`src/rtl/barrel_cmd_if.sv`:
```
// barrel_cmd_if: command-in and result-out handshake bundle for barrel_cmd_stage.
// Optional BARREL_CMD_PARITY_EN adds out_parity to the result side.
`default_nettype none

interface barrel_cmd_if;
    logic       in_valid;
    logic       in_ready;
    logic [7:0] in_data;
    logic [2:0] in_select;
    logic       in_control;

    logic       out_valid;
    logic       out_ready;
    logic [7:0] out_result;
    logic [2:0] out_select;
    logic       out_control;
`ifdef BARREL_CMD_PARITY_EN
    logic       out_parity;

    modport master (
        output in_valid, in_data, in_select, in_control, out_ready,
        input  in_ready, out_valid, out_result, out_select, out_control, out_parity
    );
    modport slave (
        input  in_valid, in_data, in_select, in_control, out_ready,
        output in_ready, out_valid, out_result, out_select, out_control, out_parity
    );
`else
    modport master (
        output in_valid, in_data, in_select, in_control, out_ready,
        input  in_ready, out_valid, out_result, out_select, out_control
    );
    modport slave (
        input  in_valid, in_data, in_select, in_control, out_ready,
        output in_ready, out_valid, out_result, out_select, out_control
    );
`endif
endinterface

`default_nettype wire

```
`src/rtl/barrel_cmd_stage.sv`:
```
// barrel_cmd_stage: command FIFO + settle sequencer in front of an 8-bit barrel shifter.
// Optional BARREL_CMD_PARITY_EN captures even parity of the result alongside it.
`default_nettype none

module barrel_cmd_stage #(
    parameter int DEPTH  = 4,
    parameter int SETTLE = 2
) (
    input  wire logic                     clk,
    input  wire logic                     rst_n,
    barrel_cmd_if.slave                   bus,
    output logic [7:0]                    sh_data,
    output logic [2:0]                    sh_select,
    output logic                          sh_control,
    input  wire logic [7:0]               sh_sor,
    output logic [$clog2(DEPTH):0]        count
);

    localparam int C_AW = $clog2(DEPTH);
    localparam int C_CW = (SETTLE > 1) ? $clog2(SETTLE) : 1;
    localparam logic [C_AW:0]   C_FULL       = (C_AW+1)'(DEPTH);
    localparam logic [C_CW-1:0] C_SETTLE_TOP = C_CW'(SETTLE - 1);

    typedef enum logic [1:0] {
        ST_IDLE   = 2'd0,
        ST_SETTLE = 2'd1,
        ST_HOLD   = 2'd2
    } state_t;

    state_t          r_state;
    logic [C_CW-1:0] r_settle_cnt;
    logic [C_AW-1:0] r_wr_ptr;
    logic [C_AW-1:0] r_rd_ptr;
    logic [11:0]     r_mem [DEPTH];

    logic       r_out_valid;
    logic [7:0] r_out_result;
    logic [2:0] r_out_select;
    logic       r_out_control;

    logic        w_in_ready;
    logic        w_push;
    logic        w_pop;
    logic        w_fire_out;
    logic [11:0] w_head;

    assign w_in_ready = (count < C_FULL);
    assign w_push     = bus.in_valid && w_in_ready;
    assign w_fire_out = r_out_valid && bus.out_ready;
    assign w_pop      = (count != '0) &&
                        ((r_state == ST_IDLE) || ((r_state == ST_HOLD) && w_fire_out));
    assign w_head     = r_mem[r_rd_ptr];

    assign bus.in_ready    = w_in_ready;
    assign bus.out_valid   = r_out_valid;
    assign bus.out_result  = r_out_result;
    assign bus.out_select  = r_out_select;
    assign bus.out_control = r_out_control;

    // Storage carries no reset; occupancy and pointers define what is valid.
    always_ff @(posedge clk) begin
        if (w_push) begin
            r_mem[r_wr_ptr] <= {bus.in_control, bus.in_select, bus.in_data};
        end
    end

    always_ff @(posedge clk or negedge rst_n) begin
        if (!rst_n) begin
            r_wr_ptr <= '0;
            r_rd_ptr <= '0;
            count    <= '0;
        end else begin
            if (w_push) r_wr_ptr <= r_wr_ptr + 1'b1;
            if (w_pop)  r_rd_ptr <= r_rd_ptr + 1'b1;
            case ({w_push, w_pop})
                2'b10:   count <= count + 1'b1;
                2'b01:   count <= count - 1'b1;
                default: count <= count;
            endcase
        end
    end

    always_ff @(posedge clk or negedge rst_n) begin
        if (!rst_n) begin
            r_state       <= ST_IDLE;
            r_settle_cnt  <= '0;
            sh_data       <= '0;
            sh_select     <= '0;
            sh_control    <= 1'b0;
            r_out_valid   <= 1'b0;
            r_out_result  <= '0;
            r_out_select  <= '0;
            r_out_control <= 1'b0;
        end else begin
            case (r_state)
                ST_IDLE: begin
                    if (w_pop) begin
                        {sh_control, sh_select, sh_data} <= w_head;
                        r_settle_cnt <= C_SETTLE_TOP;
                        r_state      <= ST_SETTLE;
                    end
                end
                ST_SETTLE: begin
                    if (r_settle_cnt == '0) begin
                        r_out_result  <= sh_sor;
                        r_out_select  <= sh_select;
                        r_out_control <= sh_control;
                        r_out_valid   <= 1'b1;
                        r_state       <= ST_HOLD;
                    end else begin
                        r_settle_cnt <= r_settle_cnt - 1'b1;
                    end
                end
                ST_HOLD: begin
                    if (w_fire_out) begin
                        r_out_valid <= 1'b0;
                        // Back-to-back issue skips IDLE to sustain one result per SETTLE+1 cycles.
                        if (w_pop) begin
                            {sh_control, sh_select, sh_data} <= w_head;
                            r_settle_cnt <= C_SETTLE_TOP;
                            r_state      <= ST_SETTLE;
                        end else begin
                            r_state <= ST_IDLE;
                        end
                    end
                end
                default: r_state <= ST_IDLE;
            endcase
        end
    end

`ifdef BARREL_CMD_PARITY_EN
    logic r_out_parity;

    always_ff @(posedge clk or negedge rst_n) begin
        if (!rst_n) begin
            r_out_parity <= 1'b0;
        end else if ((r_state == ST_SETTLE) && (r_settle_cnt == '0)) begin
            r_out_parity <= ^sh_sor;
        end
    end

    assign bus.out_parity = r_out_parity;
`endif

endmodule

`default_nettype wire

```
`src/flat_wrapper.sv`:
```
// flat-port wrapper written by rule: the top's interface ports become plain ports
module barrel_cmd_stage_flat 
#(
    parameter int DEPTH  = 4,
    parameter int SETTLE = 2
)
  (clk, rst_n, sh_data, sh_select, sh_control, sh_sor, count, bus_in_valid, bus_in_data, bus_in_select, bus_in_control, bus_out_ready, bus_in_ready, bus_out_valid, bus_out_result, bus_out_select, bus_out_control);
  barrel_cmd_if bus_i ();
  input  wire logic clk;
  input  wire logic rst_n;
  output logic [7:0] sh_data;
  output logic [2:0] sh_select;
  output logic sh_control;
  input  wire logic [7:0] sh_sor;
  output logic [$clog2(DEPTH):0] count;
  input wire logic [$bits(bus_i.in_valid)-1:0] bus_in_valid;
  input wire logic [$bits(bus_i.in_data)-1:0] bus_in_data;
  input wire logic [$bits(bus_i.in_select)-1:0] bus_in_select;
  input wire logic [$bits(bus_i.in_control)-1:0] bus_in_control;
  input wire logic [$bits(bus_i.out_ready)-1:0] bus_out_ready;
  output wire logic [$bits(bus_i.in_ready)-1:0] bus_in_ready;
  output wire logic [$bits(bus_i.out_valid)-1:0] bus_out_valid;
  output wire logic [$bits(bus_i.out_result)-1:0] bus_out_result;
  output wire logic [$bits(bus_i.out_select)-1:0] bus_out_select;
  output wire logic [$bits(bus_i.out_control)-1:0] bus_out_control;
  assign bus_i.in_valid = bus_in_valid;
  assign bus_i.in_data = bus_in_data;
  assign bus_i.in_select = bus_in_select;
  assign bus_i.in_control = bus_in_control;
  assign bus_i.out_ready = bus_out_ready;
  assign bus_in_ready = bus_i.in_ready;
  assign bus_out_valid = bus_i.out_valid;
  assign bus_out_result = bus_i.out_result;
  assign bus_out_select = bus_i.out_select;
  assign bus_out_control = bus_i.out_control;
  barrel_cmd_stage #(.DEPTH(DEPTH), .SETTLE(SETTLE)) u_core (.clk(clk), .rst_n(rst_n), .bus(bus_i), .sh_data(sh_data), .sh_select(sh_select), .sh_control(sh_control), .sh_sor(sh_sor), .count(count));
endmodule
```
`config.mk`:
```
export PLATFORM = ihp-sg13g2
export DESIGN_NAME = barrel_cmd_stage_flat
export DESIGN_NICKNAME = d
export VERILOG_FILES = /design/src/rtl/barrel_cmd_if.sv /design/src/rtl/barrel_cmd_stage.sv /design/src/flat_wrapper.sv
export SDC_FILE = /design/constraint.sdc
export NUM_CORES = 1
export LEC_CHECK = 0
export ABC_AREA = 1
export CORE_AREA = 22 22 136 139
export CTS_BUF_LIST = sg13g2_buf_4
export DETAILED_ROUTE_END_ITERATION = 6
export DIE_AREA = 0 0 158 161
export DONT_BUFFER_PORTS = 1
export PLACE_DENSITY = 0.72
export SYNTH_ARGS = -nofsm -noshare
export SYNTH_HDL_FRONTEND = slang
export SYNTH_SLANG_ARGS = --single-unit
export TNS_END_PERCENT = 20
```
`constraint.sdc`:
```
create_clock -name clk -period 2.1 [get_ports clk]
set_input_delay 0.21 -clock clk [delete_from_list [all_inputs] [get_ports clk]]
set_output_delay 0.21 -clock clk [all_outputs]
set_load 0.005 [all_outputs]
```
### Word level (Yosys, flattened, before mapping)

Memory sizes are Yosys's and may differ from the RTL's.
Index checks and enable logic that the tools add are counted.
Widths: inputs -> output; s select.

* register bits after elaboration: 35
* memory bits (writable): 48
* memories: 1

* add/sub/neg operators: 5
* magnitude comparators: 1
* equal/unequal tests: 7
* multiplexer cells: 24
* bitwise operators: 1
* reductions and logical operators: 16

Memory list
* u_core.r_mem: depth 4, bits a word 12, rd ports 1, clocked after memory_dff 0, write ports 1, line barrel_cmd_stage.sv:34 `logic [11:0] r_mem [DEPTH];`

Operators with widths (number)
* $mux 8: 2
* $pmux 8 s2: 1
* $pmux 3 s2: 2
* $mux 1: 10
* $mux 2: 3
* $mux 3: 2
* $pmux 2 s3: 1
* $reduce_and 2->1: 3
* $reduce_and 3->1: 2
* $reduce_bool 2->1: 3
* $reduce_bool 3->1: 2
* $add 2x1->2 const B: 2
* $eq 2x1->1 const B: 2
* $eq 2x2->1 const B: 2
* $logic_and 1x1->1: 4
* $ne 2x1->1 const B: 2
* $pmux 1 s2: 2
* $add 3x1->3 const B: 1
* $lt 3x3->1 const B: 1
* $pmux 1 s3: 1
* $sub 3x1->3 const B: 1
* $logic_not 2->1: 1
* $ne 2x2->1 const B: 1
* $logic_or 1x1->1: 1
* other kinds (2): 2

### Depth between registers and ports, before layout

Gate-level depths: netlist of run 1.

* depth after elaboration: 7
* mapped depth: 8
* mapped depth without buffers: 8

### Worst setup path after synthesis of run 1

Ideal clock, no wire load.

* path type: reg2reg
* start: register u_core.count[2]
* end: memory u_core.r_mem[1][10]
* setup time: 0.126 ns
* data arrival time: 0.707 ns
* data required time: 1.974 ns
* setup slack: 1.266 ns
* stages on the path, launching flop included: 8
* path buffers: 2
* path through: dfrbpq_1 inv_8 nand2_2 inv_4 nand3_1 buf_4 buf_8 o21ai_1

* word-level cells in the longest chain between the ends: 4

RTL lines
* from (decl): line barrel_cmd_stage.sv:16 `output logic [$clog2(DEPTH):0] count`
* from (signal assigned): line barrel_cmd_stage.sv:76 `2'b10: count <= count + 1'b1;`
* from (signal assigned): line barrel_cmd_stage.sv:77 `2'b01: count <= count - 1'b1;`
* from (signal assigned): line barrel_cmd_stage.sv:78 `default: count <= count;`
* $lt 3x3->1: line barrel_cmd_stage.sv:47 `assign w_in_ready = (count < C_FULL);`
* via bus_in_ready: line flat_wrapper.sv:21 `output wire logic [$bits(bus_i.in_ready)-1:0] bus_in_ready;`
* $logic_and 1x1->1: line barrel_cmd_stage.sv:48 `assign w_push = bus.in_valid && w_in_ready;`
* $mux 1: line barrel_cmd_stage.sv:62 `if (w_push) begin`
* $mux 1 (implied by the code): line barrel_cmd_stage.sv:63 `r_mem[r_wr_ptr] <= {bus.in_control, bus.in_select, bus.in_data};`
* to (decl): line barrel_cmd_stage.sv:34

The timed path passes the listed nets, and every way through them passes these cells.

### Final worst setup path of run 1

* start: register u_core.count[2]
* end: memory u_core.r_mem[2][9]

The elaborated chain is that of the path after synthesis.

==> results of run 1 <==
==> Yosys cell counts <==
cell      instances
nand2_2           2
buf_2             4
buf_8            11
xnor2_1           3
a21o_1            1
tiehi             1
a22oi_1          12
nand2b_1         15
nor2_1           14
nor3_1            1
nor2_2            2
nand2_1          77
nor2b_1           3
inv_1            42
buf_1             3
nor3_2            1
o21ai_1          62
mux2_1           12
nor2b_2           1
inv_8             1
a21oi_1          25
buf_4             5
inv_4             2
nand3_1           9
dfrbpq_1         83
==> state kept, by name, summed over array words and instances (netlist names), 2 cells and up <==
signal and flops:
u_core.r_state 2, u_core.sh_select 3, u_core.count 3, u_core.bus.out_result 8, u_core.bus.out_select 3, u_core.sh_data 8
u_core.r_wr_ptr 2, u_core.r_rd_ptr 2, u_core.r_mem 48
==> routing by layer <==
metal	track usage, %	vias to the layer above
Metal4	0.0536	0
Metal2	13.8	1185
Metal5	0	-
Metal3	10.1	28
Metal1	-	1442
==> final cells by class <==
type | instances | area, µm² | share of cell area (%)
Sequential cell | 83 | 4070 | 54.8
Multi-Input combinational cell | 240 | 2180 | 29.4
Tie cell | 48 | 348 | 4.70
Inverter | 45 | 269 | 3.62
Clock buffer | 17 | 247 | 3.33
Timing Repair Buffer | 29 | 234 | 3.16
Clock inverter | 13 | 70.8 | 0.954
==> logic make-up after synthesis <==
logic type | count (synthesis) | synth area share, %
other cells | 1 | 0.105
flops | 83 | 58.8
xor+xnor | 3 | 0.630
mux | 12 | 3.15
buf+inv | 68 | 9.53
simple gates | 125 | 14.3
compound gates | 100 | 13.5
==> per-stage QoR <==
stage               instances  power [W]  utilization (%)  hold slack, ps
finish                    475    0.00558             57.5            13.6
global route              475    0.00592             57.5           -4.46
CTS                       474    0.00562             57.4            12.7
detailed placement        444    0.00495             54.9             278
global placement          444    0.00487             54.9             273
floorplan                 439    0.00468                -             260
==> final timing paths <==
| kind | slack (ps) | depth (start not counted) | to | start |
|---|---|---|---|---|
| min in group clk | 50 | 1 | u_core.bus.out_result[3] | sh_sor[3] |
| hold / removal | 10 | 0 | u_core.r_settle_cnt | rst_n |
| setup reg to reg | 820 | 7 | u_core.r_mem[2][9] | u_core.count[2] |
| hold reg to reg | 290 | 1 | u_core.r_rd_ptr[1] | u_core.r_rd_ptr[1] |
| max in group asynchronous | 1530 | 1 | u_core.bus.out_valid | rst_n |
| setup / recovery | 820 | 7 | u_core.r_mem[2][9] | u_core.count[2] |
==> critical path, stage by stage, from the launching register on <==
cell	delay [ps]
dfrbpq_1	250
inv_8	40
nand2_2	110
inv_4	50
nand3_1	220
buf_1	210
buf_1	160
o21ai_1	100
==> where the power goes <==
part	switching [W]	total (W)	internal, W
sequential	0.000326	0.00352	0.00319
clock	0.000362	0.000676	0.000314
combinational	0.000788	0.00138	0.000596
total	0.00148	0.00558	0.00410
==> flow_summary.toml, run 1 <==
[pwr]
p_leak_nw = 378
p_per_area_nw_per_um2 = 752
ir_drop_uv = 11400

[final_layout]
layout_common_cells = "dfrbpq_1 (83), nand2_1 (77), o21ai_1 (62), inv_1 (55), tiehi (48)"
layout.nets = 488
antenna_cells = 0
fin_area_um2 = 7420
area_growth_pct = 7.27
layout-drive-gt1-share_pct = 5.89
n_fill_cell = 683
layout_commonest_cell = "dfrbpq_1"

[grt]
grt.total_usage_pct = 5.91
grt_antenna_before_repair = 0
grt_max_degree = 36
grt_pass1_wl_um = 16900
grt_pass1_vias = 2775
grt-ovfl-total = 0

[worst_setup_path]
cp.arrival_ps = 1450
critPathMaxFanout = 8
cp.required_ps = 2270
startpoint_type = "flip-flop"
crit_type = "flip-flop to flip-flop"
cp-end-kind = "flip-flop"

[timing]
max_freq_ghz = 0.780
drv_fanout = 1
setup_violations = 0
worstMarginPinSlew_ps = 275
relSlewSlack_pct = 89.0
setup_ws_ps = 818
drv_slew = 0
period_needed_ps = 1280
skew_ps = 6.27
rsz0062_at_grt = "no"
finalHoldViolations = 0
fin_crit_sh_pct = 61.0
tns_ps = 0

[synthesis]
synthesis.area_um2 = 6910
syn_inst = 392
yosysTopAreaCell = "dfrbpq_1"
synth.avg_cell_area_um2 = 17.6
synth.distinct_cells = 25
ys_warn_count = 1
synth_top_area_share_pct = 58.8
synth_seq_cells = 83
yosysSeqAreaShare_pct = 58.8
synthTopCellsByArea = "dfrbpq_1 (59%), o21ai_1 (8.1%), nand2_1 (8.1%)"

[drt]
drt_iter0_drc = 105
routed-wl-metal4_um = 115
vias = 2655
wl_um = 10800
antenna_left = 0
first_pass_iters = 4
wire_per_inst_um = 22.6
viasPerCell = 5.59
top_layer = "Metal4"
drc = 0
wl_metal2_um = 5500
wl_metal3_um = 5140

[place]
place_ws_ps = 819
placed_area_um2 = 7080
io_buffer_count = 0
place_congestion = 0.472
hpwlAfterDp_um = 8220

[run_status]
violations = "max-fanout violations"
status = "finished, violations left"

[floorplanning]
num_tap_cells = 0
die_area_um2 = 25400
die_x_um = 158
die_h_um = 161
rows = 30
core-area_um2 = 12900
io_pins = 53
start_util_pct = 53.6

[clock_network]
h-tree-depth = 4
cts.sinks = 83
postCtsSetupBuffers = 0
clk_latency_ps = 290
cts_buffer_depth = 2
cts_hold_buffers = 0
cts_buffers = 17
cts_resized = 0
path_clk_slew_ps = 50
cts_tree = "done"
cts_root_buf = "buf_4"

[min_path]
hold_class = "primary input to asynchronous set/reset pin"

[run]
maxCapViolCount = 0
Power figures use the tool's default switching activity.
==> run 2: changes to the inputs <==
- clock period: 2.1 -> 1.2 ns (I/O delays scaled with it)
==> flow_summary.toml, run 2 (synthesis results as in run 1) <==
[timing]
relSlewSlack_pct = 88.5
drv_fanout = 1
period_needed_ps = 1110
drv_slew = 0
max_freq_ghz = 0.899
skew_ps = 4.75
worstMarginPinSlew_ps = 287
finalHoldViolations = 0
whs_ps = 9.75
rsz0062_at_grt = "yes"
fin_crit_sh_pct = 92.7
tns_ps = 0
setup_violations = 0

[clock_network]
cts_buffer_depth = 2
path_clk_slew_ps = 50
cts.sinks = 83
clk_latency_ps = 290
h-tree-depth = 4
cts_root_buf = "buf_4"
cts_buffers = 17
cts_tree = "done"

[final_layout]
area_growth_pct = 12.1
layout-drive-gt1-share_pct = 7.21
layout_commonest_cell = "dfrbpq_1"
layout.nets = 512
largest_reg_flops = 48
layout_common_cells = "dfrbpq_1 (83), nand2_1 (77), o21ai_1 (62), inv_1 (55), tiehi (48)"
fin_util_pct = 60.1
layout.cells.non_filler = 499
antenna_cells = 0
n_fill_cell = 678
regMostFlops = "u_core.r_mem"
fin_area_um2 = 7750

[drt]
wl_um = 11100
wire_per_inst_um = 22.1
antenna_left = 0
drt_iter0_drc = 90
vias = 2763
first_pass_iters = 4
drc = 0
viasPerCell = 5.54

[worst_setup_path]
cp-end-kind = "flip-flop"
endpoint = "u_core.r_mem[3][4]"
r2r-start = "u_core.count[2]"
cp.required_ps = 1350
r2r_end = "u_core.r_mem[3][4]"
startpoint_type = "flip-flop"
r2r_cells = 6
critPathLaunch = "u_core.count[2]"
crit_type = "flip-flop to flip-flop"
cp.arrival_ps = 1270
critPathMaxFanout = 7
worst-r2r-setup-slack_ps = 90

[grt]
grt_max_degree = 36
grt_pass1_vias = 2887
grt_antenna_before_repair = 0
grt.total_usage_pct = 6.11
grt_pass1_wl_um = 17400
grt-ovfl-total = 0

[floorplanning]
die_x_um = 158
die_h_um = 161
io_pins = 53
num_tap_cells = 0
core-area_um2 = 12900
die_area_um2 = 25400
rows = 30
start_util_pct = 53.6

[run_status]
status = "finished, violations left"
violations = "max-fanout violations"

[pwr]
clkPwrFrac_pct = 12.0
p_per_area_nw_per_um2 = 1270
ir_drop_uv = 13000
p_int_w = 0.00724
pwr-share-seq_pct = 62.3
p_sw_share_pct = 26.5
p_comb_share_pct = 25.7
p_leak_nw = 361
p_sw_w = 0.00261

[place]
hpwlAfterDp_um = 8140
placed_cells = 447
io_buffer_count = 0
place_congestion = 0.474
placed_area_um2 = 7120

[run]
maxCapViolCount = 0

[min_path]
hold_class = "primary input to flip-flop"
==> run 2: repair_timing <==
action | 4_1_cts | 5_1_grt
setup buffers | 0 | 1
endpoints found under the setup margin | 0 | 9
hold buffers | 15 | 0
endpoints found under the hold margin | 53 | 0
resized for setup | 0 | 2
==> run 2: worst min-delay path by stage <==
stage,from,end,cells past startpoint
final,bus_in_data[6],u_core.r_mem[1][6],2
after global routing,bus_in_select[2],u_core.r_mem[2][10],2
after floorplan,rst_n,u_core.bus.out_control,0
after global placement,rst_n,u_core.count[1],0
after detailed placement,rst_n,u_core.count[1],0
after CTS,bus_out_ready,u_core.r_state[1],3
==> run 2: area by class of cell <==
| class | instances | area (µm²) | share of cell area, % |
|---|---|---|---|
| clock buffers | 17 | 247 | 3.19 |
| clock inverters | 13 | 70.8 | 0.913 |
| inverters | 45 | 269 | 3.47 |
| multi-input cells | 240 | 2180 | 28.1 |
| flip-flops and latches | 83 | 4070 | 52.5 |
| tie cells | 48 | 348 | 4.50 |
| repair buffers | 53 | 566 | 7.31 |
==> run 2: power by group through the flow <==
stage / clock (W) / sequential [W] / combinational [W]
after CTS: 0.00121 / 0.00617 / 0.00252
after global placement: 0 / 0.00619 / 0.00238
after detailed placement: 0 / 0.00622 / 0.00245
after global routing: 0.00132 / 0.00625 / 0.00291
after floorplan: 0 / 0.00599 / 0.00221
final: 0.00118 / 0.00614 / 0.00253
==> run 2: per-layer routing <==
layer   GRT usage, %  part of all wire (%)  vias to the layer above  routed length (µm)
Metal5             0                     0                        -                   0
Metal4             0                   2.0                        0                 218
Metal3          10.6                    49                       35                5410
Metal2          14.2                    49                     1238                5430
Metal1             -                     -                     1490                   -
==> run 2: critical path: stages (launching register included) <==
cell and delay (ps):
dfrbpq_1 250, inv_8 40, nand2_2 110, inv_4 50, nand3_1 250, buf_2 180
o21ai_1 100
==> run 2: per-stage QoR <==
stage,power [W],worst slack [ps]
floorplan,0.00820,366
global placement,0.00857,106
detailed placement,0.00867,92.5
CTS,0.00990,9.04
global route,0.0105,-2.02
finish,0.00986,87.5
==> run 3: changes to the inputs <==
- CELL_PAD_IN_SITES_DETAIL_PLACEMENT: default -> 0
- CELL_PAD_IN_SITES_GLOBAL_PLACEMENT: default -> 1
- CORE_AREA: 22 22 136 139 -> 22 22 140 143
- DIE_AREA: 0 0 158 161 -> 0 0 162 165
- PLACE_DENSITY: 0.72 -> 0.83
- SKIP_CTS_REPAIR_TIMING: default -> 1
==> flow_summary.toml, run 3 (synthesis results as in run 1) <==
[min_path]
hold_class = "primary input to flip-flop"
min_path_cells = 2
hold_end = "u_core.r_mem[1][9]"
hold_path.startpoint = "bus_in_select[1]"

[drt]
drt_iter0_drc = 116
antenna_left = 0
vias = 2750
wire_per_inst_um = 22.5
drc = 0
wl_um = 11100
viasPerCell = 5.59
first_pass_iters = 4

[floorplanning]
die_x_um = 162
start_util_pct = 50.2
core-area_um2 = 13800
num_tap_cells = 0
rows = 31
die_area_um2 = 26700
io_pins = 53
die_h_um = 165

[final_layout]
fin_util_pct = 55.8
layout.cells.non_filler = 492
n_fill_cell = 735
layout_common_cells = "dfrbpq_1 (83), nand2_1 (77), o21ai_1 (62), inv_1 (55), tiehi (48)"
layout-drive-gt1-share_pct = 6.91
layout.nets = 505
antenna_cells = 0
regMostFlops = "u_core.r_mem"
area_growth_pct = 11.2
fin_area_um2 = 7680
largest_reg_flops = 48
layout_commonest_cell = "dfrbpq_1"

[run_status]
violations = "max-fanout violations"
status = "finished, violations left"

[worst_setup_path]
r2r_end = "u_core.r_mem[0][7]"
cp-end-kind = "flip-flop"
worst-r2r-setup-slack_ps = 130
r2r_cells = 6
cp.arrival_ps = 1220
critPathMaxFanout = 8
cp.required_ps = 1350
startpoint_type = "flip-flop"
r2r-start = "u_core.count[2]"
crit_type = "flip-flop to flip-flop"

[timing]
fin_crit_sh_pct = 89.4
drv_fanout = 2
period_needed_ps = 1070
finalHoldViolations = 0
drv_slew = 0
skew_ps = 5.20
rsz0062_at_grt = "no"
relSlewSlack_pct = 90.2
max_freq_ghz = 0.933
worstMarginPinSlew_ps = 247
setup_violations = 0
tns_ps = 0

[clock_network]
cts_tree = "done"
cts_buffers = 17
cts_buffer_depth = 2
cts.sinks = 83
cts_root_buf = "buf_4"
clk_latency_ps = 280
h-tree-depth = 4
path_clk_slew_ps = 50

[place]
place_congestion = 0.530
io_buffer_count = 0
hpwlAfterDp_um = 8380
placed_area_um2 = 7110
placed_cells = 448

[grt]
grt_antenna_before_repair = 0
grt.total_usage_pct = 5.85
grt_pass1_vias = 2806
grt_max_degree = 36
grt-ovfl-total = 0
grt_pass1_wl_um = 17500

[pwr]
ir_drop_uv = 22100
p_leak_nw = 425
p_per_area_nw_per_um2 = 1280

[run]
maxCapViolCount = 0
==> run 3: changes by cell type in the layout (fill, tap and decap cells not counted) <==
cell,delta
dlygate4sd3_1,-2
buf_2,+2
buf_16,+1
buf_1,-3
buf_4,-5
==> run 3: cell type report <==
type	count	area (µm²)	area share, %
clock buffer	17	247	3.21
timing repair buffer	46	503	6.54
tie	48	348	4.53
sequential	83	4070	52.9
clock inverter	13	70.8	0.921
multi-input combinational	240	2180	28.4
inverter	45	269	3.49
==> run 3: metal layers <==
layer   global-route usage (%)  up-vias  wire length [µm]
Metal3                    9.98       20              5370
Metal2                    13.9     1254              5600
Metal4                       0        0               102
Metal1                       -     1476                 -
Metal5                       0        -                 0
==> run 3: how the worst max path moves through the flow <==
stage	startpoint	to	depth (start not counted)
floorplan	u_core.count[2]	u_core.r_mem[1][10]	7
global placement	u_core.count[2]	u_core.r_mem[0][10]	6
detailed placement	u_core.count[2]	u_core.r_mem[1][6]	6
CTS	u_core.count[2]	u_core.r_mem[1][6]	6
global route	u_core.count[2]	u_core.r_mem[0][7]	6
finish	u_core.count[2]	u_core.r_mem[0][7]	6
==> run 3: metrics by stage <==
stage               setup WS, ps  hold WS (ps)  power (W)
floorplan                    366           217    0.00820
global placement             162           235    0.00861
detailed placement           152           236    0.00870
CTS                          131         -66.6    0.00990
global route                14.4         -5.28     0.0105
finish                       128          16.8    0.00985
==> run 3: worst max-delay path: stages, from the launching register on <==
cell      delay (ps)
dfrbpq_1         250
inv_8             40
nand2_2           70
inv_4             40
nand3_1          200
buf_1            220
o21ai_1          120
==> run 3: power by group <==
group	internal [W]	switching, W
clock	0.000549	0.000627
sequential	0.00558	0.000545
combinational	0.00110	0.00145
total	0.00723	0.00262
